[config.mk]
export PLATFORM = ihp-sg13g2
export DESIGN_NAME = vga_fb_arbiter_flat
export DESIGN_NICKNAME = d
export VERILOG_FILES = /design/src/rtl/vga_fb_arbiter_if.sv /design/src/rtl/vga_fb_arbiter.sv /design/src/flat_wrapper.sv
export SDC_FILE = /design/constraint.sdc
export NUM_CORES = 1
export LEC_CHECK = 0
export BUFFER_PORTS_ARGS = -buffer_cell sg13g2_buf_2
export CORE_ASPECT_RATIO = 1.5
export CORE_UTILIZATION = 35
export CTS_CLUSTER_SIZE = 8
export DETAILED_ROUTE_END_ITERATION = 12
export GPL_ROUTABILITY_DRIVEN = 0
export GPL_TIMING_DRIVEN = 0
export PLACE_DENSITY = 0.63
export SETUP_SLACK_MARGIN = 0.02
export SLEW_MARGIN = 40
export SYNTH_ARGS = -nofsm -noshare
export SYNTH_HDL_FRONTEND = slang
export SYNTH_SLANG_ARGS = --single-unit
[constraint.sdc]
create_clock -name clk_pixel -period 0.8 [get_ports clk_pixel]
set_input_delay 0.12 -clock clk_pixel [delete_from_list [all_inputs] [get_ports clk_pixel]]
set_output_delay 0.12 -clock clk_pixel [all_outputs]
set_load 0.05 [all_outputs]
[src/rtl/vga_fb_arbiter_if.sv]
// Frame-buffer arbiter bus: scanout read port, writer port and the shared RAM port.
// master = clients + RAM side, slave = arbiter.
interface vga_fb_arbiter_if #(
  parameter int AW = 21,
  parameter int DW = 8
);
  logic          disp_req;
  logic [AW-1:0] disp_addr;
  logic          disp_gnt;
  logic          disp_rvalid;
  logic [DW-1:0] disp_rdata;
  logic          wr_valid;
  logic [AW-1:0] wr_addr;
  logic [DW-1:0] wr_data;
  logic          wr_ready;
  logic          mem_en;
  logic          mem_we;
  logic [AW:0]   mem_addr;
  logic [DW-1:0] mem_wdata;
  logic [DW-1:0] mem_rdata;

  modport master (
    output disp_req, disp_addr, wr_valid, wr_addr, wr_data, mem_rdata,
    input  disp_gnt, disp_rvalid, disp_rdata, wr_ready,
           mem_en, mem_we, mem_addr, mem_wdata
  );

  modport slave (
    input  disp_req, disp_addr, wr_valid, wr_addr, wr_data, mem_rdata,
    output disp_gnt, disp_rvalid, disp_rdata, wr_ready,
           mem_en, mem_we, mem_addr, mem_wdata
  );
endinterface

[src/rtl/vga_fb_arbiter.sv]
// Double-buffered frame-buffer arbiter: scanout reads have strict priority over the
// image writer; display/write banks swap at vblank once the writer finishes a frame.
module vga_fb_arbiter #(
  parameter int AW     = 21,
  parameter int DW     = 8,
  parameter int RD_LAT = 2   // 1..4
) (
  input  logic             clk_pixel,
  input  logic             rst,
  vga_fb_arbiter_if.slave  bus,
  input  logic             frame_done,
  input  logic             vblank_start,
  output logic             disp_bank,
  output logic             wr_bank,
  output logic             swap_pending
);

  typedef struct packed {
    logic          en;
    logic          we;
    logic [AW:0]   addr;
    logic [DW-1:0] wdata;
  } mem_req_t;

  typedef enum logic {SW_IDLE, SW_PEND} sw_state_t;

  sw_state_t     sw_q, sw_d;
  logic          bank_q, bank_d;
  mem_req_t      req_q, req_d;
  logic [RD_LAT:0] vld_pipe;   // bit 0 is the registered grant, bit RD_LAT aligns with mem_rdata
  logic          rvalid_q;
  logic [DW-1:0] rdata_q;
  logic          wr_ready;

  assign wr_ready = !rst && !bus.disp_req && (sw_q == SW_IDLE);

  // Bank bit is folded into the address here, so a later swap cannot redirect it.
  always_comb begin
    req_d    = req_q;
    req_d.en = 1'b0;
    req_d.we = 1'b0;
    if (bus.disp_req) begin
      req_d.en   = 1'b1;
      req_d.addr = {bank_q, bus.disp_addr};
    end else if (bus.wr_valid && wr_ready) begin
      req_d.en    = 1'b1;
      req_d.we    = 1'b1;
      req_d.addr  = {!bank_q, bus.wr_addr};
      req_d.wdata = bus.wr_data;
    end
  end

  always_comb begin
    sw_d   = sw_q;
    bank_d = bank_q;
    case (sw_q)
      SW_IDLE: if (frame_done) begin
        if (vblank_start) bank_d = !bank_q;
        else              sw_d   = SW_PEND;
      end
      SW_PEND: if (vblank_start) begin
        bank_d = !bank_q;
        sw_d   = SW_IDLE;
      end
    endcase
  end

  always_ff @(posedge clk_pixel) begin
    if (rst) begin
      sw_q     <= SW_IDLE;
      bank_q   <= 1'b0;
      req_q    <= '0;
      vld_pipe <= '0;
      rvalid_q <= 1'b0;
      rdata_q  <= '0;
    end else begin
      sw_q     <= sw_d;
      bank_q   <= bank_d;
      req_q    <= req_d;
      vld_pipe <= {vld_pipe[RD_LAT-1:0], req_d.en && !req_d.we};
      rvalid_q <= vld_pipe[RD_LAT];
      if (vld_pipe[RD_LAT]) rdata_q <= bus.mem_rdata;
    end
  end

  assign bus.wr_ready    = wr_ready;
  assign bus.disp_gnt    = vld_pipe[0];
  assign bus.disp_rvalid = rvalid_q;
  assign bus.disp_rdata  = rdata_q;
  assign bus.mem_en      = req_q.en;
  assign bus.mem_we      = req_q.we;
  assign bus.mem_addr    = req_q.addr;
  assign bus.mem_wdata   = req_q.wdata;
  assign disp_bank       = bank_q;
  assign wr_bank         = !bank_q;
  assign swap_pending    = (sw_q == SW_PEND);

endmodule
[src/flat_wrapper.sv]
// flat-port wrapper written by rule: the top's interface ports become plain ports
module vga_fb_arbiter_flat 
#(
  parameter int AW     = 21,
  parameter int DW     = 8,
  parameter int RD_LAT = 2          
)
  (clk_pixel, rst, frame_done, vblank_start, disp_bank, wr_bank, swap_pending, bus_disp_req, bus_disp_addr, bus_wr_valid, bus_wr_addr, bus_wr_data, bus_mem_rdata, bus_disp_gnt, bus_disp_rvalid, bus_disp_rdata, bus_wr_ready, bus_mem_en, bus_mem_we, bus_mem_addr, bus_mem_wdata);
  vga_fb_arbiter_if #(.AW(AW), .DW(DW)) bus_i ();
  input  logic clk_pixel;
  input  logic rst;
  input  logic frame_done;
  input  logic vblank_start;
  output logic disp_bank;
  output logic wr_bank;
  output logic swap_pending;
  input wire logic [$bits(bus_i.disp_req)-1:0] bus_disp_req;
  input wire logic [$bits(bus_i.disp_addr)-1:0] bus_disp_addr;
  input wire logic [$bits(bus_i.wr_valid)-1:0] bus_wr_valid;
  input wire logic [$bits(bus_i.wr_addr)-1:0] bus_wr_addr;
  input wire logic [$bits(bus_i.wr_data)-1:0] bus_wr_data;
  input wire logic [$bits(bus_i.mem_rdata)-1:0] bus_mem_rdata;
  output wire logic [$bits(bus_i.disp_gnt)-1:0] bus_disp_gnt;
  output wire logic [$bits(bus_i.disp_rvalid)-1:0] bus_disp_rvalid;
  output wire logic [$bits(bus_i.disp_rdata)-1:0] bus_disp_rdata;
  output wire logic [$bits(bus_i.wr_ready)-1:0] bus_wr_ready;
  output wire logic [$bits(bus_i.mem_en)-1:0] bus_mem_en;
  output wire logic [$bits(bus_i.mem_we)-1:0] bus_mem_we;
  output wire logic [$bits(bus_i.mem_addr)-1:0] bus_mem_addr;
  output wire logic [$bits(bus_i.mem_wdata)-1:0] bus_mem_wdata;
  assign bus_i.disp_req = bus_disp_req;
  assign bus_i.disp_addr = bus_disp_addr;
  assign bus_i.wr_valid = bus_wr_valid;
  assign bus_i.wr_addr = bus_wr_addr;
  assign bus_i.wr_data = bus_wr_data;
  assign bus_i.mem_rdata = bus_mem_rdata;
  assign bus_disp_gnt = bus_i.disp_gnt;
  assign bus_disp_rvalid = bus_i.disp_rvalid;
  assign bus_disp_rdata = bus_i.disp_rdata;
  assign bus_wr_ready = bus_i.wr_ready;
  assign bus_mem_en = bus_i.mem_en;
  assign bus_mem_we = bus_i.mem_we;
  assign bus_mem_addr = bus_i.mem_addr;
  assign bus_mem_wdata = bus_i.mem_wdata;
  vga_fb_arbiter #(.AW(AW), .DW(DW), .RD_LAT(RD_LAT)) u_core (.clk_pixel(clk_pixel), .rst(rst), .bus(bus_i), .frame_done(frame_done), .vblank_start(vblank_start), .disp_bank(disp_bank), .wr_bank(wr_bank), .swap_pending(swap_pending));
endmodule
[ihp-sg13g2_excerpts/config.mk]
# Some lines of ihp-sg13g2/config.mk
# The design's config.mk overrides what is set with ?=.
export DONT_USE_CELLS += \
sg13g2_lgcp_1 \
sg13g2_sighold \
sg13g2_slgcp_1 \
sg13g2_dfrbp_2
export IO_PLACER_V ?= Metal2
export IO_PLACER_H ?= Metal3
export MIN_ROUTING_LAYER    ?= Metal2
export MAX_ROUTING_LAYER    ?= Metal5
[ihp-sg13g2_excerpts/tech.lef]
# Some lines of ihp-sg13g2/lef/sg13g2_tech.lef
LAYER Metal1
  TYPE ROUTING ;
  DIRECTION HORIZONTAL ;
  PITCH 0.42 ;
  WIDTH 0.16 ;
END Metal1
LAYER Metal2
  TYPE ROUTING ;
  DIRECTION VERTICAL ;
  PITCH 0.48 ;
  WIDTH 0.20 ;
END Metal2
LAYER Metal3
  TYPE ROUTING ;
  DIRECTION HORIZONTAL ;
  PITCH 0.42 ;
  WIDTH 0.20 ;
END Metal3
LAYER Metal4
  TYPE ROUTING ;
  DIRECTION VERTICAL ;
  PITCH 0.48 ;
  WIDTH 0.20 ;
END Metal4
LAYER Metal5
  TYPE ROUTING ;
  DIRECTION HORIZONTAL ;
  PITCH 0.42 ;
  WIDTH 0.20 ;
END Metal5
# Some lines of ihp-sg13g2/lef/sg13g2_stdcell.lef
SITE CoreSite
  CLASS CORE ;
  SIZE 0.48 BY 3.78 ;
END CoreSite
[ihp-sg13g2_excerpts/setRC.tcl]
# Some lines of ihp-sg13g2/setRC.tcl
# Resistance in kohm and capacitance in pF, per um of wire. Final timing uses extracted values instead.
set_layer_rc -layer Metal2 -resistance 2.53519E-03 -capacitance 1.69121E-04
set_layer_rc -layer Metal3 -resistance 1.54329E-03 -capacitance 1.82832E-04
set_layer_rc -layer Metal4 -resistance 6.31424E-04 -capacitance 1.66454E-04
set_layer_rc -layer Metal5 -resistance 6.84051E-04 -capacitance 8.57431E-05
set_wire_rc -signal -resistance 2.07259E-03 -capacitance 1.73072E-04
set_wire_rc -clock -resistance 2.48603E-03 -capacitance 1.44812E-04
[ihp-sg13g2_excerpts/cells.lib]
/* Parts of the Liberty data used for synthesis and timing (excerpt, values as in the source). It
   holds, for a selection of cell families, the type with the most total area after synthesis of the
   first run. It also covers part of the worst setup path after synthesis of the first run. Delay
   tables are given for some arcs of that path, cut to the rows and columns near its slews and
   loads. The other tables are samples, cut to their first index points. Everything else is left
   out. */
/* ihp-sg13g2/lib/sg13g2_stdcell_typ_1p20V_25C.lib */
library (sg13g2_stdcell_typ_1p20V_25C) {
  delay_model : table_lookup;
  capacitive_load_unit (1,pf);
  leakage_power_unit : "1pW";
  time_unit : "1ns";
  voltage_unit : "1V";
  nom_temperature : 25;
  nom_voltage : 1.2;
  operating_conditions (sg13g2_stdcell_typ_1p20V_25C) {
    process : 1;
    temperature : 25;
    voltage : 1.2;
  }
  lu_table_template (TIMING_DELAY_7x7ds1) {
    variable_1 : input_net_transition;
    variable_2 : total_output_net_capacitance;
  }
  power_lut_template (passive_POWER_7x1ds1) {
    variable_1 : input_transition_time;
  }
  cell (sg13g2_a21oi_1) {
    area : 9.072;
    cell_leakage_power : 114.477;
    pin (Y) {
      direction : "output";
      function : "!((A1*A2)+B1)";
    }
    pin (A1) {
      direction : "input";
      capacitance : 0.00301392;
    }
    pin (A2) {
      direction : "input";
      capacitance : 0.00304949;
    }
    pin (B1) {
      direction : "input";
      capacitance : 0.00287829;
    }
  }
  cell (sg13g2_buf_8) {
    area : 23.5872;
    pin (X) {
      direction : "output";
      function : "A";
      timing () {
        related_pin : "A";
        timing_sense : positive_unate;
        timing_type : combinational;
        cell_rise (TIMING_DELAY_7x7ds1) {
          index_1 ("0.0186, 0.0966");
          index_2 ("0.001, 0.1872");
          values ( \
            "0.0558704, 0.128711", \
            "0.0936785, 0.167695" \
          );
        }
      }
    }
    pin (A) {
      direction : "input";
      capacitance : 0.00856578;
    }
  }
  cell (sg13g2_dfrbpq_1) {
    area : 48.9888;
    cell_leakage_power : 510.516;
    pin (Q) {
      direction : "output";
      function : "IQ";
      timing () {
        related_pin : "CLK";
        timing_sense : non_unate;
        timing_type : rising_edge;
        cell_fall (TIMING_DELAY_7x7ds1) {
          index_1 ("0.0186, 0.0966");
          index_2 ("0.0234, 0.039, 0.0648");
          values ( \
            "0.209118, 0.243731, 0.300859", \
            "0.246853, 0.281603, 0.338701" \
          );
        }
      }
    }
    pin (CLK) {
      direction : "input";
      capacitance : 0.00276968;
      internal_power () {
        rise_power (passive_POWER_7x1ds1) {
          index_1 ("0.0186, 0.0966, 0.174");
          values ( \
            "0.0110468, 0.0106605, 0.0106869" \
          );
        }
      }
    }
    pin (D) {
      direction : "input";
      capacitance : 0.00141962;
    }
    pin (RESET_B) {
      direction : "input";
      capacitance : 0.00508666;
    }
    ff (IQ,IQN) {
      clear : "RESET_B'";
      clocked_on : "CLK";
      next_state : "D";
    }
  }
  cell (sg13g2_inv_4) {
    area : 10.8864;
    pin (Y) {
      direction : "output";
      function : "!(A)";
      timing () {
        related_pin : "A";
        timing_sense : negative_unate;
        timing_type : combinational;
        cell_rise (TIMING_DELAY_7x7ds1) {
          index_1 ("0.0966, 0.174, 0.3294");
          index_2 ("0.001, 0.0936");
          values ( \
            "0.031066, 0.126824", \
            "0.0379709, 0.16034", \
            "0.0459545, 0.212193" \
          );
        }
      }
    }
    pin (A) {
      direction : "input";
      capacitance : 0.0112211;
    }
  }
  cell (sg13g2_nand2_1) {
    area : 7.2576;
    cell_leakage_power : 81.2456;
    pin (Y) {
      direction : "output";
      function : "!(A*B)";
    }
    pin (A) {
      direction : "input";
      capacitance : 0.00288593;
    }
    pin (B) {
      direction : "input";
      capacitance : 0.00297812;
    }
  }
  cell (sg13g2_nor3_2) {
    area : 16.3296;
    pin (Y) {
      direction : "output";
      function : "!(A+B+C)";
      timing () {
        related_pin : "C";
        timing_sense : negative_unate;
        timing_type : combinational;
        cell_rise (TIMING_DELAY_7x7ds1) {
          index_1 ("0.174, 0.3294");
          index_2 ("0.0468, 0.078");
          values ( \
            "0.313448, 0.451341", \
            "0.372808, 0.514885" \
          );
        }
      }
    }
    pin (A) {
      direction : "input";
      capacitance : 0.00575969;
    }
    pin (B) {
      direction : "input";
      capacitance : 0.0057518;
    }
    pin (C) {
      direction : "input";
      capacitance : 0.00557185;
    }
  }
}
Yosys cells after proc, flatten, opt, wreduce, memory -nomap -nowiden
Index checks and enable logic that the tools add are counted.

Word-level logic and storage cells: 32. Register bits after elaboration: 46. Input port bits: 64. Output and inout bits: 46.

Eq/ne operators: 1. Bitwise operators: 2. Reduce and logical (&&, ||, !) cells: 10. Muxes and demuxes: 10.

Operators with widths (count): 32-bit two-way mux (1); 22-bit two-way mux (1); 1-bit two-way mux (6); 1-bit logical AND (4); 1-bit logical NOT (4); 1-bit case mux with 2 select lines (2); 2-bit != test, second input constant (1); 1-bit NOT (2); 2-bit AND reduction (1); 2-bit nonzero test (1).

Depth between registers and ports, before layout
Gate-level depths: netlist of the first run.

Word-level depth: 8. Gate-level depth with buffers: 7. Mapped depth without buffers: 5.

Least setup slack after synthesis of the first run
No wires, ideal clock.

Path kind: reg2reg. Start point: reg u_core.sw_q, in the netlist u_core.swap_pending. End point: reg u_core.req_q, in the netlist u_core.bus.mem_addr[12]. Data arrival time: 1.175 ns. Slack: -0.502 ns. Cell stages (with the launch flop): 7. Path buffers: 1. Required time: 0.674 ns. Clock period less this slack: 1.302 ns. Library setup time: 0.126 ns. Cell sequence: dfrbpq_1 > nor3_2 > nand2_2 > inv_4 > buf_8 > a22oi_1 > a21oi_1.

Word-level cells in the longest chain between the ends: 4.

Ends and longest elaborated chain: from (decl) (line vga_fb_arbiter.sv:27) `sw_state_t sw_q, sw_d;`; from (signal assigned) (line vga_fb_arbiter.sv:77) `sw_q <= sw_d;`; 1-bit NOT (line vga_fb_arbiter.sv:35) `assign wr_ready = !rst && !bus.disp_req && (sw_q == SW_IDLE);`; 1-bit logical AND (line vga_fb_arbiter.sv:35); via bus_wr_ready (line flat_wrapper.sv:26) `output wire logic [$bits(bus_i.wr_ready)-1:0] bus_wr_ready;`; 1-bit logical AND (line vga_fb_arbiter.sv:45) `end else if (bus.wr_valid && wr_ready) begin`; 2-bit nonzero test (no line); to (signal assigned) (line vga_fb_arbiter.sv:79) `req_q <= req_d;`; to (decl) (line vga_fb_arbiter.sv:29) `mem_req_t req_q, req_d;`.

The timed path passes the listed nets, and every way through them passes these cells. A chain may end at the register's enable or synchronous reset.

Worst setup path in the final report of the first run
Start point: reg u_core.sw_q, in the netlist u_core.swap_pending. End point: reg u_core.req_q, in the netlist u_core.bus.mem_addr[17].

Word-level cells in the longest chain between the ends: 4.

Ends and longest elaborated chain (line): 1-bit NOT (vga_fb_arbiter.sv:35); 1-bit logical AND (vga_fb_arbiter.sv:35); 1-bit logical AND (vga_fb_arbiter.sv:45); 2-bit nonzero test (no line).

No other way between the ends.

Cells and area after synthesis of the first run, for the excerpt's cell types
Instances and area: dfrbpq_1 (count 46, area of all instances 2253.5 um^2); a21oi_1 (count 39, area of all instances 353.8 um^2); nand2_1 (count 46, area of all instances 333.8 um^2); buf_8 (count 3, area of all instances 70.8 um^2); nor3_2 (count 1, area of all instances 16.3 um^2); inv_4 (count 1, area of all instances 10.9 um^2); types not in the excerpt (13) (count 56, area of all instances 539.9 um^2); total (count 192, area of all instances 3579.0 um^2).

Slew, load and delay along the worst setup path after synthesis of the first run
No wires, ideal clock.

Path kind: reg2reg. Launch clock arrival: 0.0000 ns.

Arc by arc: dfrbpq_1 (pins CLK->Q, edges rise->fall, input transition 0.0000 ns, fanout 4, load 0.0614 pF, cell delay 0.2843 ns); nor3_2 (pins C->Y, edges fall->rise, input transition 0.1919 ns, fanout 3, load 0.0590 pF, cell delay 0.3746 ns); nand2_2 (pins B->Y, edges rise->fall, input transition 0.4024 ns, fanout 10, load 0.0389 pF, cell delay 0.2415 ns); inv_4 (pins A->Y, edges fall->rise, input transition 0.1730 ns, fanout 3, load 0.0261 pF, cell delay 0.0710 ns); buf_8 (pins A->X, edges rise->rise, input transition 0.0587 ns, fanout 10, load 0.0318 pF, cell delay 0.0874 ns); a22oi_1 (pins B1->Y, edges rise->fall, input transition 0.0310 ns, fanout 1, load 0.0030 pF, cell delay 0.0520 ns); a21oi_1 (pins A1->Y, edges fall->rise, input transition 0.0642 ns, fanout 1, load 0.0014 pF, cell delay 0.0644 ns).

Data arrival time: 1.1753 ns. Required time: 0.6737 ns. Slack: -0.5016 ns.

==> flow_summary_export.csv, run 1 <==
group,metric,value,unit
run_status,violations,"setup timing",
critical_path,arrival,1.05,ns
logic_synthesis,synth_seq_cells,46,
die,num_io_pins,110,
layout,fin_util,57.1,%
drt,vias,1875,
cts,clkTransAtPathRegs,0.05,ns
layout,fin_nets,449,
sta,finClkSkew,0.00632,ns
sta,relSlewSlack,92.2,%
layout,antennaDiodeCount,0,
critical_path,cp_max_fo,8,
layout,final_common_cell,"buf_2",
cts,clock-sinks,46,
die,fp.dieH,159,um
layout,nFillCells,578,
logic_synthesis,netlist_instances,192,
sta,period_minus_slack,0.942,ns
drt,drc,0,
grt,grt-ovfl-total,0,
die,core,9930,um2
worst_hold_path,hold_path.class,"in2reg",
die,die-area,18700,um2
grt,grt_pass1_wl,14200,um
sta,drv_fanout,0,
die,die_width,118,um
sta,fin_crit_sh,118,%
cts,cts_root_buf,"buf_4",
cts,cts_buffer_depth,2,
worst_hold_path,whs_path_depth,3,
run,maxCapViolations,0,
drt,wirelength,9480,um
logic_synthesis,syn_area,3580,um2
drt,drt-initial-drc-count,73,
sta,rsz0062_at_grt,"true",
sta,slew_violations,0,
grt,grt_antenna_before_repair,0,
layout,final_cell_mix,"buf_2 (106), tiehi (46), dfrbpq_1 (43)",
critical_path,crit_family,"buffers and inverters",
power,p_per_area,879,nW/um2
die,tap_cells,0,
sta,finalWorstSetupSlack,-0.142,ns
cts,htreeDepth,3,
drt,vias_per_cell,4.81,
drt,ant_nets,0,
drt,first_pass_iters,4,
placement,dpl.hpwl,7680,um
grt,grtUsageTotal,7.18,%
critical_path,rr_worst_depth,8,
critical_path,cpMaxStageDelayCell,"dfrbpq_2",
logic_synthesis,netlist-cell-type-count,19,
critical_path,crit_type,"reg2reg",
grt,grt_pass1_vias,2029,
critical_path,cp.required,0.90,ns
layout,drive_gt1_share,40.0,%
critical_path,path_cells,"nor3_2 > nand2_2 > buf_8 > inv_8 > buf_8 > buf_16 > a22oi_1 > a21oi_1",
layout,area_growth_syn_to_layout,58.5,%
critical_path,critical_path.startpoint_type,"flop",
drt,wl_per_cell,24.3,um
critical_path,critPathCaptureType,"flop",
critical_path,slowest_delay,0.19,ns
sta,setup_violations,32,
power,finalPower,4.99,mW
critical_path,crit_cells,8,
run_status,outcome,"complete, but fails checks",
placement,numPortBuffers,107,
sta,hold_viol,0,
layout,multi_input_area,1190,um2
sta,max_freq,1.06,GHz
die,rows,32,
die,initial_utilization,36.1,%
logic_synthesis,yosysSeqAreaShare,63.0,%
layout,seq_area,2260,um2
power,ir_drop,10200,uV
critical_path,worst-path-buf-inv,4,
cts,clk_latency,0.23,ns
critical_path,crit_path_frequent_cell,"buf_8",
logic_synthesis,yosysWarningCount,1,
cts,cts_tree,"done",
grt,grt_max_degree,9,
power,p_leak,299,nW
logic_synthesis,syn_avg_cell_area,18.6,um2
cts,cts_buffers,9,
sta,worstMarginPinSlew,0.197,ns
==> final cells by class <==
| cell class | count | share of cell area [%] |
|---|---|---|
| Buffer | 14 | 3.65 |
| Clock buffer | 14 | 2.94 |
| Clock inverter | 2 | 0.192 |
| Inverter | 3 | 0.608 |
| Multi-Input combinational cell | 128 | 21.0 |
| Sequential cell | 46 | 39.8 |
| Tie cell | 46 | 5.88 |
| Timing Repair Buffer | 137 | 25.9 |
==> cells in the mapped netlist <==
master | instances | area share [%]
nor3_2 | 1 | 0.46
buf_8 | 3 | 2.0
xnor2_1 | 1 | 0.41
buf_4 | 2 | 0.81
inv_1 | 2 | 0.30
nor2b_1 | 3 | 0.76
dfrbpq_1 | 46 | 63
nand2_1 | 46 | 9.3
nand2b_1 | 8 | 2.0
nand2_2 | 1 | 0.30
o21ai_1 | 2 | 0.51
tiehi | 1 | 0.20
nor3_1 | 1 | 0.25
a22oi_1 | 21 | 6.4
mux2_1 | 1 | 0.51
inv_4 | 1 | 0.30
a21oi_1 | 39 | 9.9
buf_1 | 9 | 1.8
nor2_1 | 4 | 0.81
==> routing by layer <==
| metal | vias up | wire length (um) | GRT usage [%] |
|---|---|---|---|
| Metal1 | 1047 | - | - |
| Metal2 | 812 | 5760 | 20.1 |
| Metal4 | 0 | 73 | 0 |
| Metal5 | - | 0 | 0 |
| Metal3 | 16 | 3640 | 9.83 |
==> power breakdown <==
part	switching [mW]	internal, mW	total [mW]
clock	0.521	0.491	1.01
sequential	0.0350	3.23	3.26
combinational	0.411	0.301	0.712
==> worst reg2reg max path: stages, from the launching register on <==
cell and delay (ns):
dfrbpq_2 0.19, nor3_2 0.12, nand2_2 0.09, buf_8 0.10, inv_8 0.03, buf_8 0.07
buf_16 0.07, a22oi_1 0.05, a21oi_1 0.09
==> final timing paths <==
| check | start | to | slack (ns) |
|---|---|---|---|
| worst max-delay path | u_core.swap_pending$_SDFF_PP0_ | u_core.bus.mem_addr[17]$_SDFFE_PP0P_ | -0.14 |
| worst min-delay path | bus_wr_data[3] | u_core.bus.mem_wdata[3]$_SDFFE_PP0P_ | 0.04 |
| worst max register to register | u_core.swap_pending$_SDFF_PP0_ | u_core.bus.mem_addr[17]$_SDFFE_PP0P_ | -0.14 |
| worst min register to register | u_core.vld_pipe[1]$_SDFF_PP0_ | u_core.vld_pipe[2]$_SDFF_PP0_ | 0.26 |
==> through the flow <==
stage | worst slack (ns) | cell area (um2) | setup TNS [ns] | hold WS, ns | instances
floorplan | -0.442 | 3910 | -13.69 | 0.178 | 237
global placement | -0.222 | 4880 | -6.06 | 0.248 | 344
detailed placement | -0.691 | 4990 | -19.67 | 0.248 | 358
CTS | -0.128 | 5570 | -2.87 | 0.000486 | 389
global route | -0.209 | 5670 | -5.67 | 0.0163 | 390
finish | -0.142 | 5670 | -3.55 | 0.0441 | 390
==> cells by family (layout without fill, tap and decap cells) <==
| group | count (synthesis) | after routing | synth area share [%] |
|---|---|---|---|
| simple gates | 64 | 64 | 13.9 |
| other cells | 1 | 46 | 0.203 |
| mux | 1 | 1 | 0.507 |
| compound gates | 62 | 62 | 16.8 |
| flops | 46 | 46 | 63.0 |
| xor+xnor | 1 | 1 | 0.406 |
| buf+inv | 17 | 170 | 5.22 |
==> flip-flops by register name, summed over array words and instances (netlist names) <==
register                count
u_core.swap_pending         1
u_core.bus.mem_en           1
u_core.disp_bank            1
u_core.bus.mem_wdata        8
u_core.bus.disp_rdata       8
u_core.bus.mem_addr        22
u_core.bus.disp_rvalid      1
u_core.vld_pipe             3
u_core.bus.mem_we           1
==> what timing repair did <==
| action | CTS | global route |
|---|---|---|
| setup buffers | 14 | 2 |
| resized for setup | 39 | 15 |
| endpoints found under the hold margin | 2 | 1 |
| endpoints found under the setup margin | 42 | 41 |
| pin swaps | 21 | 15 |
| hold buffers | 2 | 1 |
(Power assumes the default switching activity.)
==> run 2, diff against run 1 <==
TNS_END_PERCENT = 20   (was default)
==> flow_summary_export.csv, run 2 (synthesis gave the netlist of run 1 again) <==
group,metric,value,unit
die,num_io_pins,110,
run_status,outcome,"complete, but fails checks",
layout,area_growth_syn_to_layout,56.5,%
drt,dr_wl_metal4,107,um
sta,rsz0062_at_grt,"true",
critical_path,arrival,1.06,ns
sta,max_freq,1.05,GHz
drt,drt-initial-drc-count,111,
cts,cts_tree,"done",
critical_path,crit_path_frequent_cell,"buf_8",
sta,relSlewSlack,91.5,%
drt,wirelength,9590,um
grt,grtUsageTotal,7.26,%
die,initial_utilization,36.1,%
sta,setup_violations,32,
critical_path,crit_cells,8,
drt,wl_metal3,3700,um
drt,first_pass_iters,4,
grt,grt-ovfl-total,0,
layout,nFillCells,568,
critical_path,rr_worst_depth,8,
sta,finalWorstSetupSlack,-0.148,ns
die,die_width,118,um
worst_hold_path,whs_path_depth,2,
layout,final_cell_mix,"buf_2 (111), tiehi (46), dfrbpq_1 (43)",
power,ir_drop,6540,uV
sta,worstMarginPinSlew,0.212,ns
critical_path,cp.required,0.91,ns
critical_path,crit_family,"buffers and inverters",
critical_path,crit_type,"reg2reg",
die,rows,32,
placement,post_dp_cell_area,4980,um2
cts,cts_root_buf,"buf_4",
critical_path,path_cells,"nor3_2 > nand2_2 > buf_8 > inv_8 > buf_8 > buf_16 > a22oi_1 > a21oi_1",
grt,grt_antenna_before_repair,0,
die,tap_cells,0,
cts,clk_latency,0.23,ns
layout,largest_reg_flops,22,
layout,fin_cells,385,
layout,fin_util,56.4,%
critical_path,critical_path.startpoint_type,"flop",
power,finalPower,4.98,mW
drt,vias,1867,
critical_path,cpMaxStageDelayCell,"dfrbpq_2",
drt,wl_per_cell,24.9,um
die,core,9930,um2
sta,finClkSkew,0.00838,ns
critical_path,slowest_delay,0.19,ns
power,p_leak,304,nW
placement,numPortBuffers,107,
placement,dp_cells,358,
layout,final_common_cell,"buf_2",
sta,fin_tns_setup,-3.92,ns
layout,fin_nets,444,
sta,hold_viol,0,
cts,cts_buffer_depth,2,
drt,drc,0,
critical_path,worst-path-buf-inv,4,
grt,grt_max_degree,9,
placement,dpl.hpwl,7850,um
power,p_per_area,889,nW/um2
worst_hold_path,hold_path.class,"in2reg",
drt,wl_metal2,5780,um
run_status,violations,"setup timing",
sta,fin_crit_sh,119,%
grt,grt_pass1_vias,1999,
sta,worst_hold_slack,0.0191,ns
drt,vias_per_cell,4.85,
cts,htreeDepth,3,
die,fp.dieH,159,um
cts,clock-sinks,46,
layout,antennaDiodeCount,0,
critical_path,cp_max_fo,8,
sta,period_minus_slack,0.948,ns
layout,postLayoutCellArea,5600,um2
layout,drive_gt1_share,41.0,%
sta,slew_violations,0,
run,maxCapViolations,0,
critical_path,critPathCaptureType,"flop",
cts,clkTransAtPathRegs,0.05,ns
sta,drv_fanout,0,
placement,pre_cts_ws,-0.722,ns
drt,ant_nets,0,
grt,grt_pass1_wl,14500,um
die,die-area,18700,um2
cts,cts_buffers,9,
[run 2: changes by cell type in the layout (fill, tap and decap cells not counted)]
cell / delta
buf_1: -6
buf_2: +5
buf_4: -2
a21oi_1: +1
a21oi_2: -1
buf_8: -1
dlygate4sd3_1: -1
inv_2: +1
inv_4: -1
nor2_1: -1
nor2_2: +1
[run 2: path summary, 6_finish.rpt]
path	from	end	slack, ns
worst max-delay path	u_core.swap_pending$_SDFF_PP0_	u_core.bus.mem_addr[14]$_SDFFE_PP0P_	-0.15
worst min-delay path	rst	u_core.bus.mem_addr[17]$_SDFFE_PP0P_	0.02
worst max register to register	u_core.swap_pending$_SDFF_PP0_	u_core.bus.mem_addr[14]$_SDFFE_PP0P_	-0.15
worst min register to register	u_core.vld_pipe[1]$_SDFF_PP0_	u_core.vld_pipe[2]$_SDFF_PP0_	0.28
[run 2: cell type report]
type | count | area [um2] | share of cell area [%]
multi-input combinational | 128 | 1190 | 21.3
clock buffer | 14 | 167 | 2.98
clock inverter | 2 | 10.9 | 0.194
tie | 46 | 334 | 5.96
timing repair buffer | 132 | 1400 | 25.0
sequential | 46 | 2260 | 40.3
buffer | 14 | 207 | 3.69
inverter | 3 | 30.8 | 0.551
[run 2: routing by layer]
layer | share of wire (%) | GRT usage, % | vias up
Metal5 | 0 | 0 | -
Metal4 | 1.1 | 0 | 0
Metal3 | 39 | 10.1 | 16
Metal2 | 60 | 20.2 | 819
Metal1 | - | - | 1032
[run 2: report_power, final]
part | internal (mW) | switching, mW | total (mW)
Combinational | 0.288 | 0.406 | 0.694
Clock | 0.491 | 0.526 | 1.02
Sequential | 3.23 | 0.0363 | 3.27
[run 2: what timing repair did]
action                                 4_1_cts  5_1_grt
pin swaps                                   14        8
hold buffers                                 0        2
setup buffers                                8        1
endpoints found under the hold margin        0        2
resized for setup                           41       16
setup endpoints to repair                   41       41
==> run 3, diff against run 2 <==
CORE_MARGIN = 17   (was default)
TNS_END_PERCENT = 5   (was 20)
==> flow_summary_export.csv, run 3 (synthesis gave the netlist of run 1 again) <==
group,metric,value,unit
critical_path,crit_path_frequent_cell,"buf_16",
drt,highest_layer,"Metal4",
sta,slew_violations,0,
power,p_per_area,884,nW/um2
grt,grt-ovfl-total,0,
die,initial_utilization,36.1,%
critical_path,crit_type,"reg2reg",
critical_path,rr_worst_depth,8,
power,power.internal,4.03,mW
sta,fin_crit_sh,120,%
critical_path,cp_max_fo,8,
sta,relSlewSlack,92.2,%
grt,grt_pass1_wl,14300,um
run_status,outcome,"complete, but fails checks",
die,die-area,18400,um2
layout,fin_cells,386,
placement,dpl.hpwl,7590,um
grt,grt_antenna_before_repair,0,
critical_path,critPathCaptureType,"flop",
grt,grt_pass1_vias,2018,
cts,cts_buffer_depth,2,
drt,wl_per_cell,24.3,um
die,tap_cells,0,
layout,largest_reg_flops,22,
drt,first_pass_iters,4,
critical_path,crit_end,"u_core.bus.mem_addr[1]$_SDFFE_PP0P_",
critical_path,r2r_start,"u_core.swap_pending$_SDFF_PP0_",
die,fp.dieH,158,um
cts,htreeDepth,3,
layout,fin_nets,445,
placement,post_dp_cell_area,4980,um2
sta,worst_hold_slack,0.0505,ns
placement,dp_cells,358,
layout,seq_area,2260,um2
sta,period_minus_slack,0.957,ns
sta,max_freq,1.04,GHz
sta,drv_fanout,0,
layout,multi_input_area,1150,um2
power,sequentialPowerShare,65.5,%
grt,grtUsageTotal,7.39,%
critical_path,critical_path.startpoint_type,"flop",
layout,drive_gt1_share,38.6,%
layout,nFillCells,579,
drt,drc,0,
critical_path,slowest_delay,0.20,ns
drt,wl_metal2,5560,um
die,num_io_pins,110,
drt,vias_per_cell,4.75,
run,maxCapViolations,0,
cts,cts_buffers,9,
power,pwr-share-clk,20.3,%
cts,cts_tree,"done",
power,ir_drop,9260,uV
drt,ant_nets,0,
layout,final_common_cell,"buf_2",
sta,rsz0062_at_grt,"true",
layout,antennaDiodeCount,0,
power,switching_share,19.3,%
critical_path,reg2reg_slack,-0.16,ns
sta,finalWorstSetupSlack,-0.157,ns
sta,hold_viol,0,
critical_path,cp-startpoint,"u_core.swap_pending$_SDFF_PP0_",
cts,clkTransAtPathRegs,0.05,ns
layout,postLayoutCellArea,5640,um2
die,rows,32,
power,p_leak,302,nW
die,core,9930,um2
sta,setup_violations,33,
sta,worstMarginPinSlew,0.196,ns
drt,wl_metal3,3730,um
drt,wirelength,9370,um
placement,pre_cts_ws,-0.711,ns
power,p_sw,0.963,mW
critical_path,cp.required,0.91,ns
layout,final_cell_mix,"buf_2 (108), tiehi (46), nand2_1 (43), dfrbpq_1 (43), a21oi_1 (37)",
worst_hold_path,hold_path.class,"in2reg",
run_status,violations,"setup timing",
drt,dr_wl_metal4,81,um
placement,numPortBuffers,107,
power,p_comb_share,14.2,%
cts,clock-sinks,46,
layout,area_growth_syn_to_layout,57.7,%
grt,grt_max_degree,9,
critical_path,arrival,1.06,ns
die,die_width,117,um
cts,clk_latency,0.23,ns
cts,cts_root_buf,"buf_4",
drt,vias,1835,
critical_path,path_cells,"nor3_2 > nand2_2 > buf_8 > inv_8 > buf_16 > buf_16 > a22oi_1 > a21oi_1",
critical_path,cpMaxStageDelayCell,"dfrbpq_2",
sta,finClkSkew,0.00672,ns
drt,drt-initial-drc-count,60,
critical_path,r2r-end,"u_core.bus.mem_addr[1]$_SDFFE_PP0P_",
[run 3: power groups by stage]
stage	clock (mW)	sequential, mW	combinational, mW
global placement	0	3.30	0.580
finish	1.01	3.27	0.709
detailed placement	0	3.30	0.602
CTS	1.06	3.26	0.687
global route	1.16	3.27	0.763
floorplan	0	3.47	0.178
[run 3: worst min path at each step]
stage	endpoint	startpoint	slack (ns)	depth (start not counted)
final	u_core.bus.mem_wdata[2]$_SDFFE_PP0P_	bus_wr_data[2]	0.05	3
after global routing	u_core.bus.mem_wdata[2]$_SDFFE_PP0P_	bus_wr_data[2]	0.02	3
after CTS	u_core.bus.mem_addr[17]$_SDFFE_PP0P_	rst	0.009	2
after detailed placement	u_core.swap_pending$_SDFF_PP0_	vblank_start	0.25	2
after global placement	u_core.vld_pipe[2]$_SDFF_PP0_	u_core.vld_pipe[1]$_SDFF_PP0_	0.25	1
after floorplan	u_core.swap_pending$_SDFF_PP0_	vblank_start	0.18	1
[run 3: per-stage QoR]
| step | total power, mW | TNS (ns) | utilization [%] |
|---|---|---|---|
| finish | 4.99 | -4.26 | 56.9 |
| global route | 5.19 | -6.70 | 56.9 |
| CTS | 5.01 | -3.41 | 55.7 |
| detailed placement | 3.91 | -20.84 | 50.2 |
| global placement | 3.88 | -6.32 | 49.1 |
| floorplan | 3.65 | -13.81 | - |
[run 3: timing repair]
action,4_1_cts,5_1_grt
endpoints found under the hold margin,1,1
resized for setup,43,8
endpoints found under the setup margin,42,41
pin swaps,10,1
setup buffers,8,1
hold buffers,1,2
[run 3: worst max-delay path, delay by kind of cell (launching register included)]
kind | cells | cell delay [ns]
and+or+nand+nor | 2 | 0.22
buffers and inverters | 4 | 0.27
DFF | 1 | 0.20
AOI/OAI and AO/OA | 2 | 0.15
[run 3: cell type report]
cell class	instances	area share, %
inverters	3	0.546
clock buffers	14	2.96
repair buffers	133	26.0
flip-flops and latches	46	40.0
clock inverters	2	0.193
plain buffers	14	3.92
multi-input cells	128	20.4
tie cells	46	5.91
[run 3: routing by layer]
metal / global-route usage [%] / vias up
Metal1: - / 1035
Metal4: 0 / 0
Metal2: 21.0 / 788
Metal3: 10.2 / 12
Metal5: 0 / -
